[config.mk]
export PLATFORM = ihp-sg13g2
export DESIGN_NAME = event_update_monitor_flat
export DESIGN_NICKNAME = d
export VERILOG_FILES = /design/src/rtl/event_update_monitor_pkg.sv /design/src/rtl/event_update_monitor_if.sv /design/src/rtl/event_update_monitor_evt_fifo.sv /design/src/rtl/event_update_monitor.sv /design/src/flat_wrapper.sv
export SDC_FILE = /design/constraint.sdc
export NUM_CORES = 1
export LEC_CHECK = 0
export BUFFER_PORTS_ARGS = -buffer_cell sg13g2_buf_4
export CAP_MARGIN = 20
export CORE_ASPECT_RATIO = 0.8
export CORE_MARGIN = 30
export CORE_UTILIZATION = 60
export CTS_CLUSTER_DIAMETER = 200
export CTS_CLUSTER_SIZE = 5
export DETAILED_ROUTE_END_ITERATION = 12
export PLACE_DENSITY_LB_ADDON = 0.2
export SLEW_MARGIN = 20
export SYNTH_ARGS = -nofsm -noshare
export SYNTH_HDL_FRONTEND = slang
export SYNTH_SLANG_ARGS = --single-unit
[constraint.sdc]
create_clock -name clk -period 2.4 [get_ports clk]
set_input_delay 0.48 -clock clk [delete_from_list [all_inputs] [get_ports clk]]
set_output_delay 0.48 -clock clk [all_outputs]
set_load 0.02 [all_outputs]
[src/rtl/event_update_monitor_pkg.sv]
// Shared definitions for the update/evaluate event monitor.
// Record layout, default sizes and a saturating-increment helper.
package event_update_monitor_pkg;

  localparam int TS_W_DEF  = 8;
  localparam int CNT_W_DEF = 16;
  localparam int DEPTH_DEF = 4;
  localparam int REC_W     = TS_W_DEF + 4;

  localparam int D_BIT  = 0;
  localparam int C_BIT  = 1;
  localparam int B_BIT  = 2;
  localparam int A_BIT  = 3;
  localparam int TS_LSB = 4;

  function automatic logic [31:0] sat_inc(
    input logic [31:0] v,
    input int          w
  );
    logic [31:0] max;
    max = (w >= 32) ? '1 : ((32'd1 << w) - 32'd1);
    return (v >= max) ? v : v + 32'd1;
  endfunction

endpackage

[src/rtl/event_update_monitor_if.sv]
// Valid/ready record stream from the monitor to its reader.
// The master drives valid/data, the slave drives ready.
interface event_update_monitor_if
  import event_update_monitor_pkg::*;
#(
  parameter int W = REC_W
);

  logic         evt_valid;
  logic         evt_ready;
  logic [W-1:0] evt_data;

  modport master (
    output evt_valid,
    output evt_data,
    input  evt_ready
  );

  modport slave (
    input  evt_valid,
    input  evt_data,
    output evt_ready
  );

endinterface

[src/rtl/event_update_monitor_evt_fifo.sv]
// First-word-fall-through FIFO over registered storage.
// Wrap-bit pointers; full/empty are registered from next pointers.
module evt_fifo #(
  parameter int DEPTH = 4,
  parameter int W     = 12
) (
  input  logic         clk,
  input  logic         rst_n,
  input  logic         push_i,
  input  logic [W-1:0] data_i,
  input  logic         pop_i,
  output logic [W-1:0] data_o,
  output logic         full_o,
  output logic         empty_o
);

  localparam int AW = $clog2(DEPTH);

  logic [W-1:0] mem_q [DEPTH];
  logic [AW:0]  wr_q, wr_d;
  logic [AW:0]  rd_q, rd_d;
  logic         full_q, full_d;
  logic         empty_q, empty_d;
  logic         pop_ok;
  logic         push_ok;

  // A pop frees a slot, so a push is taken when full if popping too.
  always_comb begin
    pop_ok  = pop_i & ~empty_q;
    push_ok = push_i & (~full_q | pop_ok);
    wr_d    = wr_q + (AW+1)'(push_ok);
    rd_d    = rd_q + (AW+1)'(pop_ok);
    empty_d = (wr_d == rd_d);
    full_d  = (wr_d[AW] != rd_d[AW]) &&
              (wr_d[AW-1:0] == rd_d[AW-1:0]);
  end

  // Pointer and flag state.
  always_ff @(posedge clk or negedge rst_n) begin
    if (!rst_n) begin
      wr_q    <= '0;
      rd_q    <= '0;
      full_q  <= 1'b0;
      empty_q <= 1'b1;
    end else begin
      wr_q    <= wr_d;
      rd_q    <= rd_d;
      full_q  <= full_d;
      empty_q <= empty_d;
    end
  end

  // Record storage; contents are masked on the output while empty.
  always_ff @(posedge clk) begin
    if (push_ok) begin
      mem_q[wr_q[AW-1:0]] <= data_i;
    end
  end

  assign data_o  = empty_q ? '0 : mem_q[rd_q[AW-1:0]];
  assign full_o  = full_q;
  assign empty_o = empty_q;

endmodule

[src/rtl/event_update_monitor.sv]
// Samples a/b, detects changes, evaluates c/d and queues
// timestamped records; counts events and dropped records.
module event_update_monitor
  import event_update_monitor_pkg::*;
#(
  parameter int DEPTH = DEPTH_DEF,
  parameter int TS_W  = TS_W_DEF,
  parameter int CNT_W = CNT_W_DEF
) (
  input  logic                   clk,
  input  logic                   rst_n,
  input  logic                   a,
  input  logic                   b,
  event_update_monitor_if.master evt,
  output logic [CNT_W-1:0]       evt_count,
  output logic [CNT_W-1:0]       drop_count,
  output logic                   fifo_full,
  output logic                   fifo_empty
);

  localparam int RW = TS_W + 4;

  logic            a_s_q, b_s_q;
  logic            a_p_q, b_p_q;
  logic            s_vld_q;
  logic            primed_q;
  logic [TS_W-1:0] ts_q, ts_d;
  logic [CNT_W-1:0] evt_q, evt_d;
  logic [CNT_W-1:0] drop_q, drop_d;
  logic            upd;
  logic            c, d;
  logic            pop;
  logic            drop;
  logic [RW-1:0]   rec;
  logic [RW-1:0]   head;

  // Sample inputs and keep previous samples; primed lags one edge.
  always_ff @(posedge clk or negedge rst_n) begin
    if (!rst_n) begin
      a_s_q    <= 1'b0;
      b_s_q    <= 1'b0;
      a_p_q    <= 1'b0;
      b_p_q    <= 1'b0;
      s_vld_q  <= 1'b0;
      primed_q <= 1'b0;
    end else begin
      a_s_q    <= a;
      b_s_q    <= b;
      a_p_q    <= a_s_q;
      b_p_q    <= b_s_q;
      s_vld_q  <= 1'b1;
      primed_q <= s_vld_q;
    end
  end

  // Detect, evaluate and build the record for the current cycle.
  always_comb begin
    upd = primed_q & ((a_s_q != a_p_q) | (b_s_q != b_p_q));
    c   = a_s_q & b_s_q;
    d   = a_s_q | (b_s_q ^ c);
    rec = '0;
    rec[D_BIT] = d;
    rec[C_BIT] = c;
    rec[B_BIT] = b_s_q;
    rec[A_BIT] = a_s_q;
    rec[TS_LSB +: TS_W] = ts_q;
  end

  // Next-state for timestamp and saturating counters.
  always_comb begin
    pop    = evt.evt_valid & evt.evt_ready;
    drop   = upd & fifo_full & ~pop;
    ts_d   = ts_q + TS_W'(1);
    evt_d  = evt_q;
    drop_d = drop_q;
    if (upd) begin
      evt_d = CNT_W'(sat_inc(32'(evt_q), CNT_W));
    end
    if (drop) begin
      drop_d = CNT_W'(sat_inc(32'(drop_q), CNT_W));
    end
  end

  // Timestamp and counter registers.
  always_ff @(posedge clk or negedge rst_n) begin
    if (!rst_n) begin
      ts_q   <= '0;
      evt_q  <= '0;
      drop_q <= '0;
    end else begin
      ts_q   <= ts_d;
      evt_q  <= evt_d;
      drop_q <= drop_d;
    end
  end

  evt_fifo #(
    .DEPTH (DEPTH),
    .W     (RW)
  ) u_fifo (
    .clk     (clk),
    .rst_n   (rst_n),
    .push_i  (upd),
    .data_i  (rec),
    .pop_i   (pop),
    .data_o  (head),
    .full_o  (fifo_full),
    .empty_o (fifo_empty)
  );

  assign evt.evt_valid = ~fifo_empty;
  assign evt.evt_data  = head;
  assign evt_count     = evt_q;
  assign drop_count    = drop_q;

endmodule

[src/flat_wrapper.sv]
// flat-port wrapper written by rule: the top's interface ports become plain ports
module event_update_monitor_flat import event_update_monitor_pkg::*;
#(
  parameter int DEPTH = DEPTH_DEF,
  parameter int TS_W  = TS_W_DEF,
  parameter int CNT_W = CNT_W_DEF
)
  (clk, rst_n, a, b, evt_count, drop_count, fifo_full, fifo_empty, evt_evt_valid, evt_evt_data, evt_evt_ready);
  event_update_monitor_if #(.W(12)) evt_i ();
  input  logic clk;
  input  logic rst_n;
  input  logic a;
  input  logic b;
  output logic [CNT_W-1:0] evt_count;
  output logic [CNT_W-1:0] drop_count;
  output logic fifo_full;
  output logic fifo_empty;
  output wire logic [$bits(evt_i.evt_valid)-1:0] evt_evt_valid;
  output wire logic [$bits(evt_i.evt_data)-1:0] evt_evt_data;
  input wire logic [$bits(evt_i.evt_ready)-1:0] evt_evt_ready;
  assign evt_evt_valid = evt_i.evt_valid;
  assign evt_evt_data = evt_i.evt_data;
  assign evt_i.evt_ready = evt_evt_ready;
  event_update_monitor #(.DEPTH(DEPTH), .TS_W(TS_W), .CNT_W(CNT_W)) u_core (.clk(clk), .rst_n(rst_n), .a(a), .b(b), .evt(evt_i), .evt_count(evt_count), .drop_count(drop_count), .fifo_full(fifo_full), .fifo_empty(fifo_empty));
endmodule
# ---- After elaboration in Yosys (flattened, before gate mapping)
# Memory sizes are Yosys's and may differ from the RTL's.
# Index checks and enable logic that the tools add are counted.
dict set report classes {
  n_addsub 5
  n_lt_le_gt_ge 2
  eq_ne 5
  n_mux 3
  n_bitwise 16
  n_reduce_logical 3
}
# op n
set ops {}
lappend ops {{adder 16 x 1 -> 16 bit (second input constant)} 2}
lappend ops {{greater-or-equal comparator 16 bit (second input constant)} 2}
lappend ops {{two-way mux 12 bit} 1}
lappend ops {{adder 8 x 1 -> 8 bit (second input constant)} 1}
lappend ops {{bitwise AND 1 bit} 7}
lappend ops {{adder 3 x 1 -> 3 bit} 2}
lappend ops {{inverter 1 bit} 5}
lappend ops {{AND reduction 2 bit} 2}
lappend ops {{equality test 3 bit} 1}
lappend ops {{inequality test 1 bit} 3}
lappend ops {{bitwise OR 1 bit} 3}
lappend ops {{equality test 2 bit} 1}
lappend ops {{two-way mux 1 bit} 2}
lappend ops {{logical AND 1 bit} 1}
lappend ops {{bitwise XOR 1 bit} 1}
dict set report totals {
  ff_bits 54
  ram_bits 48
  output_inout_bits 47
  wordCells 48
  memories 1
}
# name depth width rd rd_ports_with_merged_regs write_ports line
set memory_table {}
lappend memory_table {u_core.u_fifo.mem_q 4 12 1 0 1 event_update_monitor_evt_fifo.sv:19} ;# logic [W-1:0] mem_q [DEPTH];

# ---- Depth between registers and ports, before layout
dict set report depth {
  word_depth 8
  depth_mapped 8
  depth_no_buf 6
}

# ---- Cells and area by module
# From an unflattened synthesis, not the netlist that was laid out.
dict set report unflattened {
  cells_unflattened 352
  hier_area_um2 8358.9
}
# module instances cells_each area_per_inst_um2
set modules_own_cells {}
lappend modules_own_cells {evt_fifo 1 170 4699.3}
lappend modules_own_cells {event_update_monitor 1 182 3659.6}

# ---- Least setup slack after synthesis
# OpenSTA, ideal clock, no wires.
dict set report synth_path {
  path_type {register -> output}
  startpoint {register u_core.u_fifo.rd_q[0]}
  endpoint {output port evt_evt_data[10]}
  t_arrival_ns 0.943
  path_slack_ns 0.977
  stages_incl_launch_ff 5
  path_buffers 2
  path_cell_list {dfrbpq_1 > buf_1 > buf_2 > mux4_1 > and2_1}
}
dict set report synth_between {
  elab_chain_cells 2
}
# item line
set synth_lines {}
lappend synth_lines {{start, declared} event_update_monitor_evt_fifo.sv:21} ;# logic [AW:0] rd_q, rd_d;
lappend synth_lines {{start signal, assigned} event_update_monitor_evt_fifo.sv:47} ;# rd_q <= rd_d;
lappend synth_lines {{memory read (4 x 12 bit)} --}
lappend synth_lines {{two-way mux 12 bit} event_update_monitor_evt_fifo.sv:60} ;# assign data_o = empty_q ? '0 : mem_q[rd_q[AW-1:0]];
lappend synth_lines {{end, declared} flat_wrapper.sv:19} ;# output wire logic [$bits(evt_i.evt_data)-1:0] evt_evt_data;
# No other way between the ends.

# ---- Worst setup path after layout
dict set report layout_path {
  startpoint {register u_core.u_fifo.rd_q[0]}
  endpoint {output port evt_evt_data[3]}
}
# Same word-level chain as after synthesis.

==> flow_results.org <==
** Timing
- Adding up every negative setup slack in the final design gives 0 ps.
- Subtracting the final worst setup slack from the clock period gives 1960 ps.
- Number of endpoints with negative hold slack in the final report :: 0
- Minimum hold slack :: 197 ps
- The number of max-slew violations in the final report was 0.
- Final worst setup slack :: 445 ps
- Setup clock skew after layout :: 5.35 ps
- For the pin with the worst max-slew slack, the measured transition is 333 ps.
- Setup repair after global routing left no endpoint under its margin.
- Number of setup violations in the final report :: 0
- In the finished design, the share of the clock period the worst path needs comes to 0.815.
- The number of max-fanout violations in the final report was 1.
- Fmax :: 0.511 GHz
- Relative slew slack :: 0.867

** Detailed routing
- In this run, the number of DRC markers left after iteration 0 of detailed routing was 121.
- In the final routing, the length of wire on Metal2 measures 6.79 mm.
- The first detailed-routing pass took 4 iterations.
- Detailed routing inserted a total of 3006 vias.
- Final routed DRC violation total :: 0
- Using the TritonRoute via totals, the vias-per-cell ratio works out to 5.99.
- Summed over all layers, the routed wires come to 13.4 mm.
- Average wire per cell in the routed design :: 26.7 um
- Sum of Metal3 wire segment lengths after detailed routing :: 6.26 mm
- ANT nets after route :: 0
- After detailed routing, the Metal4 layer carries 336 um of wire.

** Clock network
- Cts-stage hold buffer count :: 0
- In this run, CTS created clock tree buffers numbering 17.
- Clock latency on the worst-skew pair, taken at its later pin, is 340 ps.
- The clock drives 102 sinks.
- TritonCTS built the clock tree.
- Clock-pin slew was measured on the worst setup and hold paths at 40 ps.
- The tree is rooted in a buf_4.
- The number of setup buffers added after CTS is 0.
- H-Tree Level Count :: 4
- Buffer levels on the longest clock path :: 2
- Once the clock tree was built, the resizer swapped 0 gates to a different size.

** Global routing
- Total congestion overflow after global routing :: 0
- Antenna violations before repair :: 0
- The via count of the first global-routing pass was 3272.
- Entering global routing, the biggest net connects 17 pins.
- For this run, the total global-route usage over all layers was measured as 0.0594.
- The first global-routing pass estimated 21.2 mm of wire.

** Layout
- Non-filler cells, final :: 502
- Area growth syn-to-layout :: 17.7%
- In the final layout, the share of cells above drive strength 1 is 0.147.
- Leaving out fill and tap cells, the most frequent cell in the layout is dfrbpq_1.
- Final Net Count :: 499
- Antenna diode count :: 0
- Top library cells by usage in the layout, fill and taps aside :: 102 x dfrbpq_1, 52 x buf_4, 49 x tiehi, 36 x mux2_1, 30 x nand2_1
- The finished cells cover 9810 um^2.

** Min path
- HP Class :: reg2reg
- Critical hold path startpoint :: u_core.s_vld_q$_DFF_PN0_
- The worst hold path terminates at u_core.primed_q$_DFF_PN0_.
- The worst hold path was traced through 0 stages.

** Place
- Routability-driven placement finished with a final weighted congestion of 0.492.
- Sum of net half-perimeters after detailed placement :: 10.3 mm
- Number of buffer cells added on primary ports :: 51
- Counting tap cells, the placed design contains a total of 475 instances.
- Pre-CTS worst setup slack :: 611 ps
- After detailed placement, the total cell area comes to 9370 um^2.

** Synth
- Total standard cell area after synthesis :: 8340 um^2
- Cell variety after synth :: 32
- Number of storage elements in the synthesis netlist :: 102
- Number of warnings issued by yosys :: 1
- For this run, the leading register cell type out of synthesis is dfrbpq_1.
- Synthesis handed over a netlist of 370 instances.
- Mean area per synthesized cell :: 22.5 um^2
- Sequential area share after synthesis :: 0.599

** Power and ir drop
- Power spread over the standard cell area amounts to 548 nW/um^2.
- Of the total power, registers draw 0.579.
- VDD IR max :: 8.90 mV
- Proportion of power drawn by combinational gates :: 0.250
- Of the total power, the share spent switching nets is 0.223.
- The analysis attributes to net switching a power of 1.20 mW.
- The internal power of the cells totals 4.18 mW.
- In this run the static leakage power is 298 nW.
- Of the total power, the clock network draws 0.171.

** Worst setup path
- The endpoint identified for the worst register-to-register timing path is u_core.u_fifo.mem_q[3][11]$_DFFE_PP_.
- Along the worst path, the maximum fanout reaches 8.
- Reg-to-Reg Start :: u_core.b_s_q$_DFF_PN0_
- Worst-case register-to-register setup slack :: 820 ps
- Required time worst endpoint :: 1920 ps
- Arr. time, crit path :: 1480 ps
- Startpoint type of the worst setup path :: flop
- Number of cells on the worst reg-to-reg path :: 5
- Worst-path cell with the longest stage delay :: dfrbpq_1
- The setup path with the least slack is of type reg2out.
- Critical Path Sink Type :: output pin
- Crit path from :: u_core.u_fifo.rd_q[0]$_DFF_PN0_
- Highest cell delay on the worst timing path :: 370 ps
- Cell-by-cell listing of the critical path :: buf_2 -> mux4_1 -> and2_1 -> buf_4

** Floorplanning
- Total I/O pin count :: 52
- Number of tap instances :: 0
- The initial utilization of the core area, before any placement, comes to 0.621.
- Core region area :: 13400 um^2
- The floorplan has 27 rows.
- The die covers 31700 um^2.
- Measured along the x axis, the die boundary spans 192 um.
- Overall die height :: 165 um

** Run status
- The run finished, with violations left.
- Violated checks :: fanout limit

** Run
- Number of max-cap violations :: 0
-- state kept, by name (all words and copies together), names as in the netlist --
register	flops
u_core.evt_count	16
u_core.b_s_q	1
u_core.drop_count	16
u_core.a_s_q	1
u_core.b_p_q	1
u_core.u_fifo.full_o	1
u_core.s_vld_q	1
u_core.primed_q	1
u_core.u_fifo.wr_q	3
u_core.ts_q	8
u_core.a_p_q	1
u_core.u_fifo.mem_q	48
u_core.u_fifo.empty_o	1
u_core.u_fifo.rd_q	3
-- synthesized netlist by cell type, drive strengths merged (3+ instances only) --
master  instances  share of area
a21oi           8         0.0087
a22oi           3         0.0039
and2           17          0.018
and3            5         0.0076
and4            5         0.0087
buf            17          0.028
dfrbpq        102           0.60
inv            18          0.012
mux2           36          0.078
mux4           12          0.055
nand2          30          0.026
nand2b          4         0.0044
nand3          17          0.018
nand4          11          0.014
nor2           17          0.015
nor3            5         0.0072
o21ai          18          0.020
xnor2          27          0.047
xor2            9          0.016
-- power groups by stage --
stage	combinational [mW]	sequential, mW	clock (mW)
floorplan	0.945	3.08	0
global placement	1.33	3.13	0
detailed placement	1.36	3.15	0
CTS	1.37	3.12	0.935
global route	1.45	3.16	0.996
finish	1.34	3.12	0.919
-- metal layers --
metal | share of wire | GRT usage | vias to the layer above
Metal1 | - | - | 1583
Metal2 | 0.51 | 0.140 | 1373
Metal3 | 0.47 | 0.101 | 50
Metal4 | 0.025 | 0.00200 | 0
Metal5 | 0 | 0 | -
-- how the worst max path moves through the flow --
stage	end	slack (ps)
5_1_grt	evt_evt_data[6]	350
3_3_place_gp	u_core.u_fifo.mem_q[3][9]$_DFFE_PP_	680
6_report	evt_evt_data[3]	440
3_5_place_dp	u_core.u_fifo.mem_q[0][10]$_DFFE_PP_	610
4_1_cts	evt_evt_data[3]	430
2_1_floorplan	evt_evt_data[10]	980
-- layout make-up --
type | instances | area [um^2]
timing repair buffer | 74 | 913
inverter | 18 | 98.0
tie | 49 | 356
multi-input combinational | 232 | 3000
clock buffer | 17 | 392
fill | 552 | 3610
sequential | 102 | 5000
clock inverter | 10 | 54.4
-- cells by family (layout without fill, tap and decap cells) --
group	Yosys count	after routing	synth area share
AOI/OAI and AO/OA	32	32	0.0372
xor gates and xnor gates	36	36	0.0627
buffers and inverters	35	119	0.0394
DFF	102	102	0.599
muxes	48	48	0.133
other	1	49	0.000871
and+or+nand+nor	116	116	0.127
-- worst max-delay path, delay by kind of cell, from the launching register on --
| kind | cells | cell delay, ps |
|---|---|---|
| muxes | 1 | 290 |
| DFF | 1 | 370 |
| and+or+nand+nor | 1 | 90 |
| buffers and inverters | 2 | 390 |
-- through the flow --
stage                util  total power [mW]
global route        0.731              5.61
CTS                 0.731              5.42
floorplan               -              4.02
global placement    0.698              4.46
detailed placement  0.698              4.50
finish              0.731              5.38
Note: power is estimated with default switching activity, not from simulation.
